<file path="config.mk">
export PLATFORM = ihp-sg13g2
export DESIGN_NAME = series_sequencer
export DESIGN_NICKNAME = d
export VERILOG_FILES = /design/src/rtl/series_sequencer.sv
export SDC_FILE = /design/constraint.sdc
export NUM_CORES = 1
export LEC_CHECK = 0
export ABC_AREA = 1
export BUFFER_PORTS_ARGS = -buffer_cell sg13g2_buf_4
export CORE_AREA = 18 18 81 84
export CTS_CLUSTER_SIZE = 7
export DETAILED_ROUTE_END_ITERATION = 10
export DIE_AREA = 0 0 99 102
export MAX_ROUTING_LAYER = Metal4
export PLACE_DENSITY_LB_ADDON = 0.15
export SLEW_MARGIN = 20
export SYNTH_ARGS = -nofsm -noshare
export SYNTH_HDL_FRONTEND = slang
export SYNTH_SLANG_ARGS = --single-unit
</file>
<file path="constraint.sdc">
create_clock -name clock -period 1.15 [get_ports clock]
set_input_delay 0.115 -clock clock [delete_from_list [all_inputs] [get_ports clock]]
set_output_delay 0.115 -clock clock [all_outputs]
set_load 0.01 [all_outputs]
</file>
<file path="src/rtl/series_sequencer.sv">
// series_sequencer: Moore FSM sequencing the shared-multiplier
// odd-power series datapath (x2, pwr, term, acc, coefficient ROM).
module series_sequencer #(
  parameter int NTERMS  = 16,
  parameter int CW      = 4,
  parameter int MUL_LAT = 1
) (
  input  logic          clock,
  input  logic          reset,
  input  logic          start,
  output logic          mul_a_sel,
  output logic [1:0]    mul_b_sel,
  output logic          x2_ld,
  output logic          pwr_init,
  output logic          pwr_ld,
  output logic          term_ld,
  output logic          acc_clr,
  output logic          acc_ld,
  output logic [CW-1:0] rom_addr,
  output logic          busy,
  output logic          ready
);

  localparam int WW = (MUL_LAT > 1) ? $clog2(MUL_LAT) : 1;
  localparam logic [CW-1:0] KLAST = CW'(NTERMS - 1);
  localparam logic [WW-1:0] WLAST = WW'(MUL_LAT - 1);

  typedef enum logic [2:0] {
    IDLE,
    SETUP,
    SQ,
    TERM,
    ACC,
    POW
  } state_t;

  state_t        state;
  state_t        state_n;
  logic [CW-1:0] k;
  logic [CW-1:0] k_n;
  logic [WW-1:0] wcnt;
  logic [WW-1:0] wcnt_n;
  logic          ready_n;
  logic          last;
  logic          klast;
  logic          mul_state;

  assign last      = (wcnt == WLAST);
  assign klast     = (k == KLAST);
  assign mul_state = (state == SQ) || (state == TERM) || (state == POW);

  always_ff @(posedge clock or posedge reset) begin
    if (reset) begin
      state <= IDLE;
      k     <= '0;
      wcnt  <= '0;
      ready <= 1'b0;
    end else begin
      state <= state_n;
      k     <= k_n;
      wcnt  <= wcnt_n;
      ready <= ready_n;
    end
  end

  always_comb begin
    state_n = state;
    k_n     = k;
    ready_n = ready;
    unique case (state)
      IDLE: begin
        if (start) begin
          state_n = SETUP;
          ready_n = 1'b0;
        end
      end
      SETUP: begin
        state_n = SQ;
        k_n     = '0;
      end
      SQ: begin
        if (last) state_n = TERM;
      end
      TERM: begin
        if (last) state_n = ACC;
      end
      ACC: begin
        if (klast) begin
          state_n = IDLE;
          ready_n = 1'b1;
        end else begin
          state_n = POW;
        end
      end
      POW: begin
        if (last) begin
          state_n = TERM;
          k_n     = k + 1'b1;
        end
      end
      default: state_n = IDLE;
    endcase
    // counter only runs while a multiply is being waited out
    if (state_n != state || !mul_state) wcnt_n = '0;
    else                                wcnt_n = wcnt + 1'b1;
  end

  always_comb begin
    mul_a_sel = 1'b0;
    mul_b_sel = 2'd0;
    x2_ld     = 1'b0;
    pwr_init  = 1'b0;
    pwr_ld    = 1'b0;
    term_ld   = 1'b0;
    acc_clr   = 1'b0;
    acc_ld    = 1'b0;
    rom_addr  = k;
    busy      = (state != IDLE);
    unique case (state)
      IDLE: ;
      SETUP: begin
        acc_clr  = 1'b1;
        pwr_init = 1'b1;
      end
      SQ: begin
        x2_ld = last;
      end
      TERM: begin
        mul_a_sel = 1'b1;
        mul_b_sel = 2'd1;
        term_ld   = last;
      end
      ACC: begin
        acc_ld = 1'b1;
      end
      POW: begin
        mul_a_sel = 1'b1;
        mul_b_sel = 2'd2;
        pwr_ld    = last;
      end
      default: ;
    endcase
  end

endmodule

</file>
# After elaboration in Yosys (flattened, before gate mapping)
# Index checks and enable logic that the tools add are counted.
[word_totals]
ff_bits = 9
output_inout_bits = 15
[op_classes]
addsub = 2
eq_ne = 10
n_mux = 18
n_bitwise = 1
reduce_logical = 12
[op_table]
columns = ["operator", "n"]
rows = [
  ["$pmux 3 s5", 1],
  ["$mux 3", 4],
  ["$mux 1", 9],
  ["$pmux 4 s2", 1],
  ["$eq 3x2->1 const B", 2],
  ["$eq 3x3->1 const B", 2],
  ["$ne 2x2->1 const B", 3],
  ["$add 4x1->4 const B", 1],
  ["$eq 4x4->1 const B", 1],
  ["$mux 4", 1],
  ["$pmux 2 s2", 1],
  ["$reduce_bool 2->1", 2],
  ["$reduce_or 2->1", 2],
  ["$eq 3x1->1 const B", 1],
  ["$logic_not 3->1", 1],
  ["$logic_or 1x1->1", 3],
  ["$ne 3x3->1", 1],
  ["$reduce_and 3->1", 1],
  ["$reduce_bool 3->1", 1],
  ["$pmux 1 s2", 1],
  ["$reduce_and 2->1", 1],
  ["$add 1x1->1 const B", 1],
  ["$logic_not 1->1", 1],
  ["$not 1->1", 1],
]

# Logic depth before layout (Yosys ltp)
# Gate-level depths: netlist (run 1).
[depth]
word_depth = 6
ltp_mapped = 6
depth_no_buf = 6

# Worst setup path after synthesis (run 1)
# No wires, ideal clock.
[synth_timing]
kind = "register to register"
startpoint = "register state[1]"
endpoint = "register state[0]"
t_arrival_ns = 0.587
slack_ns = 0.441
stages_incl_launch_ff = 5
path_buffers = 0
period_less_slack_ns = 0.709
path_cell_list = "dfrbpq_1 inv_8 nor3_1 nor2_1 nand3_1"
[synth_between]
elab_chain_len = 3
[synth_rtl]
columns = ["item", "line_no", "source"]
rows = [
  ["from (decl)", "37", "state_t state;"],
  ["from (signal assigned)", "59", "state <= state_n;"],
  ["$eq 3x2->1 or $eq 3x3->1 (tied branches)", "70", "unique case (state)"],
  ["$reduce_or 2->1 (no line)", "--", ""],
  ["$pmux 3 s5 *", "70", ""],
  ["net state_n[0]", "38", "state_t state_n;"],
]
# Mark *: on every way through the listed nets, which the timed path passes. The rest lies on a longest branch.
# A chain may end at the register's enable or synchronous reset.

# Worst setup path in the final report (run 1)
[layout_timing]
startpoint = "register state[1]"
endpoint = "output port mul_a_sel"
[layout_between]
elab_chain_len = 3
[layout_rtl]
columns = ["item", "line_no", "source"]
rows = [
  ["$eq 3x2->1 or $eq 3x3->1 (tied branches)", "119", "unique case (state)"],
  ["$reduce_or 2->1 (no line) *", "--", ""],
  ["$mux 1 *", "119", ""],
  ["to (decl)", "11", "output logic mul_a_sel,"],
]
# Every way passes the cells marked *; elsewhere a longest branch is shown, timed or not.

==> summary.txt, run 1 <==
Outcome
  – Status: completed

Die
  – Core Footprint: 4010 sq um
  – Area enclosed by the die boundary: 10100 sq um
  – Number of well taps: 0
  – Starting density of the core: 0.1973
  – Number of top-level pins: 18
  – Die Y: 102 um
  – Standard-cell row count: 17
  – X dimension of the die: 99 um

Timing
  – Share of the clock period used by the worst path after layout: 0.8519
  – Fin Clk Skew: 0.004305 ns
  – Hold Fails Final Rpt: 0
  – Number of max-fanout violations in the final report: 0
  – Worst-case hold slack: 0.1938 ns
  – Final setup fails: 0
  – Max frequency: 1.021 GHz
  – Post-route minimum period: 0.9797 ns
  – Final max-slew violation count: 0
  – Worst slew pin tran: 0.2342 ns
  – Remaining max-slew budget at the tightest pin: 0.9066
  – Final-layout setup total negative slack: 0 ns
  – Post-layout worst setup margin: 0.1703 ns
  – RSZ-0062 raised after global routing: false

Worst hold path
  – Type of the worst min-delay path: in2reg

Global route
  – Maximum number of pins on one net before global-route repair: 9
  – Number of antenna violations at the first check in global routing: 0
  – Via count of the first global-routing pass: 398
  – Overflow left after global routing: 0
  – Total Routing Usage GR: 0.03499
  – Global-route wire length before repair: 2599 um

Yosys
  – Count of synthesis-stage warnings from yosys: 1
  – Flip-flop and latch count after synthesis: 8
  – Average cell area after synthesis: 14.93 sq um
  – Post-synthesis net count: 56
  – Main area contributors after synthesis: dfrbpq_1 (50%), nand2_1 (8.3%), inv_1 (5.5%), nand3_1 (4.6%), nand2_2 (4.1%)
  – Top cell type's share of synthesized area: 0.4954
  – Count of different cell masters after synthesis: 20
  – Library cell with the largest summed area after synthesis: dfrbpq_1
  – Synthesized instance count: 53
  – Post-synthesis instance area: 791.1 sq um
  – Fraction of the yosys area taken by sequential cells: 0.4954

Clocking
  – Clock latency on the worst-skew pair: 0.15 ns
  – Clock root buffer: buf_2
  – Maximum clock insertion buffer count: 2
  – Post-cts hold buffer count: 0
  – CTS resizes: 0
  – Clock Sink Count: 8
  – Number of buffers inserted by post-CTS setup repair: 0
  – CTS H-Tree Depth: 1
  – Total clock buffers created by CTS: 3
  – Clk slew on worst S/H paths: 0.05 ns
  – Clock tree from TritonCTS: built

Cells and area
  – Area taken by flip-flops and latches: 391.9 sq um
  – Nets@finish: 77
  – Fillers: 283
  – Layout Area Growth over Synthesis: 33.72%
  – Antenna diode count: 0
  – Fraction of final layout cells sized beyond drive strength 1: 0.4444
  – Multi-input gate area in the final layout: 323.0 sq um

Setup path
  – Critical Path Start Type: flip-flop
  – Delay of the slowest critical-path stage: 0.23 ns
  – Crit path capture type: output port
  – Endpoint of the worst register-to-register path: rom_addr[2]
  – Worst setup path category: reg2out
  – Worst path bufs/invs: 3
  – Maximum net fanout on the critical path: 6
  – Length in cells of the worst reg-to-reg path: 6
  – Number of logic stages on the critical path including buffering: 6
  – Worst Path Arrival: 0.86 ns
  – Source of the worst register-to-register timing path: state[1]
  – Setup crit end: mul_a_sel
  – Critical path, cell by cell: inv_8 -> nand2_2 -> nor2_2 -> inv_1 -> nand2_1 -> buf_4
  – Gate family responsible for the most delay along the worst path: simple AND/OR/NAND/NOR gates
  – Worst-path cell with the longest stage delay: dfrbpq_1
  – Required time at the endpoint of the critical path: 1.03 ns
  – Critical Path Start: state[1]
  – Register-to-register setup slack: 0.36 ns

Detailed routing
  – Total number of vias: 372
  – DR DRC count: 0
  – Number of detailed-route iterations in the first pass: 2
  – Number of violations reported at the end of detailed-routing iteration 0: 14
  – Post-route ant nets: 0
  – Vias per cell: 5.167
  – Detailed Route WL: 1645 um
  – Detail-routed net length per standard cell: 22.85 um

Place
  – DP Wirelength: 1375 um
  – I/O Buffers: 17
  – GPL Wtd Cong: 0.5657
  – Pre-CTS worst setup slack: 0.3378 ns

Pwr
  – Worst VDD drop: 0.001053 V
  – Power per cell area: 448.8 nW/um^2
  – Leakage Power: 0.1905 uW

Flow run
  – # Max-Cap Violations: 0
==> worst reg2reg max path, delay by kind of cell (launching register included) <==
family                 cells  stage delay, ns
buffers and inverters      2            0.13
and+or+nand+nor            3            0.28
DFF                        1            0.23
AOI/OAI and AO/OA          1            0.03
==> final cells by class <==
type                       count  share of cell area
clock buffer                   3             0.02573
inverter                      10             0.06518
multi-input combinational     34              0.3053
sequential                     8              0.3705
timing repair buffer          17              0.2333
==> cells by family after synthesis <==
logic type / count (synthesis) / synth area share
AO/OA/AOI/OAI: 3 / 0.04128
AND/OR/NAND/NOR: 31 / 0.3670
buffers and inverters: 11 / 0.09633
flip-flops: 8 / 0.4954
==> flip-flops by register name (all words and copies together), names as in the netlist <==
register / cells
rom_addr: 4
ready: 1
state: 3
==> power by group <==
group	internal, uW	switching, uW	total (uW)
clock network	51.7	62.1	114
logic	4.47	5.37	9.85
registers	351	0	351
total	407	67.5	475
==> routing by layer <==
metal   wire [um]  up-vias  global-route usage
Metal5          0        -                   -
Metal4          2        0                   0
Metal3        809        2             0.04348
Metal2        833      161             0.05924
Metal1          -      209                   -
==> placed cells by master (no fill, tap or decap), drive strengths merged <==
master  Yosys  layout
buf         1      20
nand2      12      12
inv        10      10
dfrbpq      8       8
nor2        5       5
nand3       4       4
nor3        4       4
nor2b       3       3
a21oi       2       2
nand2b      2       2
o21ai       1       1
nand4       1       1
==> how the worst min path moves through the flow <==
stage          startpoint  endpoint  slack, ns  depth (start not counted)
2_1_floorplan       start  state[0]       0.26                          2
3_3_place_gp        ready     ready       0.29                          2
6_report            start  state[0]       0.19                          3
4_1_cts             start  state[0]       0.20                          3
5_1_grt             start  state[0]       0.23                          3
3_5_place_dp        ready     ready       0.29                          2
==> synthesized netlist by cell type <==
master,count
nand2_1,9
nand4_1,1
a21oi_1,1
inv_1,8
nor3_2,1
o21ai_1,1
nor2b_2,1
nor2_2,3
nor2_1,2
nor2b_1,2
buf_1,1
nand3_1,4
nand2b_1,1
inv_8,1
nor3_1,3
dfrbpq_1,8
inv_2,1
nand2b_2,1
a21oi_2,1
nand2_2,3
==> through the flow <==
step,power [uW],instance area [sq um],util,instances
floorplan,360.3,791.1,-,53
global placement,366.0,1031,0.2570,69
detailed placement,366.0,1031,0.2570,69
CTS,483.6,1058,0.2638,72
global route,494.6,1058,0.2638,72
finish,474.7,1058,0.2638,72
No activity file was read; power rests on OpenSTA's default activity.
==> run 2, diff against run 1 <==
Settings changed: ABC_CLOCK_PERIOD_IN_PS set to 1150, PLACE_DENSITY_LB_ADDON 0.15 to 0.1.
==> run 2 against run 1 <==
Clock power hardly changed. Combinational power increased by 0.4%. Hold slack worse by 0.0033 ns. Count of clock-buffer cells in the layout did not move. Critical path type unchanged.
==> summary.txt, run 2 (same netlist as run 1, synthesis figures left out) <==
Timing
  – RSZ-0062 raised after global routing: false
  – Final max-slew violation count: 0
  – Fin Clk Skew: 0.006118 ns
  – Number of max-fanout violations in the final report: 0
  – Post-route minimum period: 0.9620 ns
  – Max frequency: 1.040 GHz
  – Hold Fails Final Rpt: 0
  – Worst slew pin tran: 0.2368 ns
  – Final-layout setup total negative slack: 0 ns
  – Share of the clock period used by the worst path after layout: 0.8365
  – Remaining max-slew budget at the tightest pin: 0.9055
  – Final setup fails: 0

Clocking
  – Post-cts hold buffer count: 0
  – Maximum clock insertion buffer count: 2
  – CTS H-Tree Depth: 1
  – Number of buffers inserted by post-CTS setup repair: 0
  – Clock Sink Count: 8
  – Clock root buffer: buf_2
  – Total clock buffers created by CTS: 3
  – CTS resizes: 0
  – Clock latency on the worst-skew pair: 0.16 ns
  – Clock tree from TritonCTS: built
  – Clk slew on worst S/H paths: 0.05 ns

Cells and area
  – Fillers: 282
  – Fraction of final layout cells sized beyond drive strength 1: 0.4444
  – Layout Area Growth over Synthesis: 33.72%
  – Antenna diode count: 0
  – Most common library cell in the layout ignoring fill and taps: buf_4
  – Nets@finish: 77
  – Commonest cells after routing, fill and taps aside: buf_4 (17), nand2_1 (9), inv_1 (8), dfrbpq_1 (8), nand3_1 (4)
  – Area taken by flip-flops and latches: 391.9 sq um
  – Number of flip-flops under the largest register name: 4
  – Multi-input gate area in the final layout: 323.0 sq um

Detailed routing
  – Detail-routed net length per standard cell: 23.90 um
  – Metal3 wirelength from detailed routing: 876 um
  – Total number of vias: 392
  – DR DRC count: 0
  – Detailed Route WL: 1721 um
  – Number of violations reported at the end of detailed-routing iteration 0: 12
  – Sum of routed wire segments on Metal2: 829 um
  – Number of detailed-route iterations in the first pass: 4
  – Detailed-routed wire length on Metal4: 15 um
  – Post-route ant nets: 0
  – Vias per cell: 5.444

Place
  – GPL Wtd Cong: 0.5868
  – I/O Buffers: 17
  – DP Wirelength: 1401 um

Pwr
  – Switching power: 67.36 uW
  – Power per cell area: 448.6 nW/um^2
  – Flop pwr share: 0.739
  – Leakage Power: 0.1912 uW
  – Worst VDD drop: 0.001653 V
  – Proportion of power drawn by combinational gates: 0.021
  – Overall power after layout: 474.6 uW
  – Clock network power share: 0.240
  – Net switching fraction of the power: 0.1419
  – Internal power consumption: 407.0 uW

Global route
  – Global-route wire length before repair: 2865 um
  – Via count of the first global-routing pass: 436
  – Number of antenna violations at the first check in global routing: 0
  – Maximum number of pins on one net before global-route repair: 9
  – Total Routing Usage GR: 0.03844
  – Overflow left after global routing: 0

Die
  – Number of top-level pins: 18
  – Starting density of the core: 0.1973
  – Die Y: 102 um
  – Standard-cell row count: 17
  – X dimension of the die: 99 um
  – Area enclosed by the die boundary: 10100 sq um
  – Number of well taps: 0
  – Core Footprint: 4010 sq um

Setup path
  – Critical Path Start: state[1]
  – Worst Path Arrival: 0.85 ns
  – Critical Path Start Type: flip-flop
  – Worst setup path category: reg2out
  – Register-to-register setup slack: 0.37 ns
  – Crit path capture type: output port
  – Maximum net fanout on the critical path: 6
  – Required time at the endpoint of the critical path: 1.03 ns
  – Source of the worst register-to-register timing path: state[2]

Worst hold path
  – Type of the worst min-delay path: in2reg
  – Worst Hold Launch: start

Flow run
  – # Max-Cap Violations: 0

Outcome
  – Status: completed
run 2: metal layers:
layer / global-route usage / part of all wire / up-vias
Metal1: - / - / 210
Metal3: 0.04645 / 0.51 / 4
Metal5: - / 0 / -
Metal4: 0 / 0.0087 / 0
Metal2: 0.06676 / 0.48 / 178
run 2: worst max-delay path: stages (launching register included):
cell and delay, ns:
dfrbpq_1 0.24, inv_8 0.04, nand2_2 0.11, nor2_2 0.10, inv_1 0.07, nand2_1 0.05
buf_4 0.09
run 2: final timing paths:
check                              endpoint  cells past startpoint
worst max-delay path              mul_a_sel                      6
max in group asynchronous       rom_addr[3]                      2
worst max register to register     state[0]                      4
worst min-delay path               state[0]                      3
worst min register to register        ready                      2
min in group asynchronous          state[2]                      2
run 2: final cells by class:
cell class                 instances  share of cell area
multi-input combinational         34              0.3053
clock buffer                       3             0.02573
sequential                         8              0.3705
inverter                          10             0.06518
timing repair buffer              17              0.2333
run 2: metrics by stage:
stage                     cell area (sq um)  hold WS (ns)  instances    util  worst slack (ns)
after global routing                   1058        0.2023         72  0.2638           0.06208
after CTS                              1058        0.1880         72  0.2638            0.1559
after global placement                 1031        0.2851         69  0.2570            0.3184
final                                  1058        0.1905         72  0.2638            0.1880
after detailed placement               1031        0.2860         69  0.2570            0.3427
after floorplan                       791.1        0.2638         53       -            0.4409
run 2: power groups by stage:
stage / Clock [uW] / Sequential, uW / Combinational [uW]
after floorplan: 0 / 356 / 4.64
final: 114 / 351 / 9.89
after global placement: 0 / 356 / 10.4
after global routing: 136 / 350 / 11.3
after detailed placement: 0 / 356 / 10.2
after CTS: 123 / 350 / 10.4
==> run 3, diff against run 2 <==
Settings changed: ABC_CLOCK_PERIOD_IN_PS 1150 to 900.
Clock period 1.15 ns to 0.9 ns, I/O delays scaled along.
==> run 3 against run 2 <==
Cell count grew 9.7%. Core utilization up 2.4 points. Global-route usage is 0.22 points lower. Combinational power up 27%. Via count up 0.26%. Flip-flop and latch count unchanged. Non-clock buffer count rose by 7. Count of clock-buffer cells in the layout did not move. Setup slack lost 0.17 ns. Routed wire length up 6.6%. Clock skew shrank 0.0027 ns. Die area did not move.
==> summary.txt, run 3 (same netlist as run 1, synthesis figures left out) <==
Setup path
  – Crit path capture type: output port
  – Worst setup path category: reg2out
  – Worst Path Arrival: 0.79 ns
  – Maximum net fanout on the critical path: 4
  – Required time at the endpoint of the critical path: 0.81 ns
  – Critical Path Start Type: flip-flop

Die
  – Number of well taps: 0
  – Starting density of the core: 0.1973
  – X dimension of the die: 99 um
  – Number of top-level pins: 18
  – Core Footprint: 4010 sq um
  – Area enclosed by the die boundary: 10100 sq um
  – Die Y: 102 um
  – Standard-cell row count: 17

Pwr
  – Overall power after layout: 603.5 uW
  – Internal power consumption: 520.7 uW
  – Flop pwr share: 0.744
  – Worst VDD drop: 0.002824 V
  – Clock network power share: 0.235
  – Leakage Power: 0.1850 uW
  – Power per cell area: 523.0 nW/um^2
  – Proportion of power drawn by combinational gates: 0.021
  – Switching power: 82.68 uW
  – Net switching fraction of the power: 0.1370

Clocking
  – Clock tree from TritonCTS: built
  – Clk slew on worst S/H paths: 0.05 ns
  – CTS H-Tree Depth: 1
  – Maximum clock insertion buffer count: 2
  – Clock Sink Count: 8
  – Clock root buffer: buf_2
  – Clock latency on the worst-skew pair: 0.15 ns
  – Total clock buffers created by CTS: 3
  – Post-cts hold buffer count: 0

Place
  – Number of placed cells counting well taps: 69
  – DP Wirelength: 1382 um
  – GPL Wtd Cong: 0.5899
  – I/O Buffers: 17

Timing
  – Hold Fails Final Rpt: 0
  – Fin Clk Skew: 0.003433 ns
  – Number of max-fanout violations in the final report: 0
  – Max frequency: 1.138 GHz
  – Remaining max-slew budget at the tightest pin: 0.9056
  – Final max-slew violation count: 0
  – Worst-case hold slack: 0.1780 ns
  – Final-layout setup total negative slack: 0 ns
  – Share of the clock period used by the worst path after layout: 0.9760
  – Worst slew pin tran: 0.2368 ns
  – RSZ-0062 raised after global routing: true
  – Post-route minimum period: 0.8784 ns
  – Final setup fails: 0

Detailed routing
  – DR DRC count: 0
  – Number of violations reported at the end of detailed-routing iteration 0: 27
  – Detailed Route WL: 1834 um
  – Total number of vias: 393
  – Post-route ant nets: 0
  – Number of detailed-route iterations in the first pass: 3
  – Vias per cell: 4.975
  – Detail-routed net length per standard cell: 23.22 um

Cells and area
  – Area taken by flip-flops and latches: 395.5 sq um
  – Antenna diode count: 0
  – Non-filler instance count after layout: 79
  – Most common library cell in the layout ignoring fill and taps: buf_4
  – Layout Area Growth over Synthesis: 45.87%
  – Fraction of final layout cells sized beyond drive strength 1: 0.4810
  – Final Core Density: 0.2878
  – Number of flip-flops under the largest register name: 4
  – Fillers: 288
  – Commonest cells after routing, fill and taps aside: buf_4 (14), nand2_1 (9), inv_1 (7), dfrbpq_1 (6), buf_1 (6)
  – Nets@finish: 84
  – Multi-input gate area in the final layout: 333.9 sq um

Global route
  – Overflow left after global routing: 0
  – Via count of the first global-routing pass: 413
  – Global-route wire length before repair: 2743 um
  – Total Routing Usage GR: 0.03629
  – Number of antenna violations at the first check in global routing: 0
  – Maximum number of pins on one net before global-route repair: 9

Worst hold path
  – Type of the worst min-delay path: in2reg

Outcome
  – Status: completed

Flow run
  – # Max-Cap Violations: 0
==> run 3: layout make-up <==
cell class / count / share of cell area
flip-flops and latches: 8 / 0.3428
multi-input cells: 34 / 0.2893
repair buffers: 24 / 0.2830
inverters: 10 / 0.06132
clock buffers: 3 / 0.02358
==> run 3: power groups by stage <==
| stage | combinational [uW] | clock [uW] | sequential [uW] |
|---|---|---|---|
| global placement | 13.4 | 0 | 454 |
| global route | 14.6 | 168 | 448 |
| floorplan | 5.93 | 0 | 454 |
| CTS | 13.2 | 149 | 448 |
| detailed placement | 12.9 | 0 | 454 |
| finish | 12.6 | 142 | 449 |
==> run 3: routing by layer <==
metal   vias up  GRT usage  wire length [um]
Metal4        0          0                 0
Metal1      222          -                 -
Metal3        0    0.04719               901
Metal5        -          -                 0
Metal2      171    0.05877               932
==> run 3: critical path, cell delays in order (launching register included) <==
cell and delay, ns:
dfrbpq_2 0.22, inv_8 0.03, nand2_2 0.07, buf_2 0.09, nor2_2 0.11, buf_8 0.11
==> run 3: path summary, 6_finish.rpt <==
| kind | from | end | slack, ns | cells past startpoint |
|---|---|---|---|---|
| worst min-delay path | start | state[0] | 0.18 | 3 |
| min in group asynchronous | reset | state[0] | 0.33 | 2 |
| worst max register to register | state[1] | rom_addr[3] | 0.07 | 8 |
| worst max-delay path | state[1] | acc_clr | 0.02 | 5 |
| max in group asynchronous | reset | state[1] | 0.54 | 2 |
| worst min register to register | ready | ready | 0.29 | 2 |
==> run 3: per-stage QoR <==
step	instance area, sq um	setup slack, ns
final	1154	0.02163
after global routing	1154	-0.05333
after CTS	1098	0.005535
after detailed placement	1031	0.1030
after global placement	1031	0.07707
after floorplan	791.1	0.1909
==> run 3: repair_timing <==
| action | in CTS | in global routing |
|---|---|---|
| gates resized for setup | 3 | 6 |
| setup endpoints to repair | 1 | 8 |
| setup buffers | 4 | 4 |
| pin swaps | 1 | 2 |
| endpoints found under the hold margin | 0 | 0 |
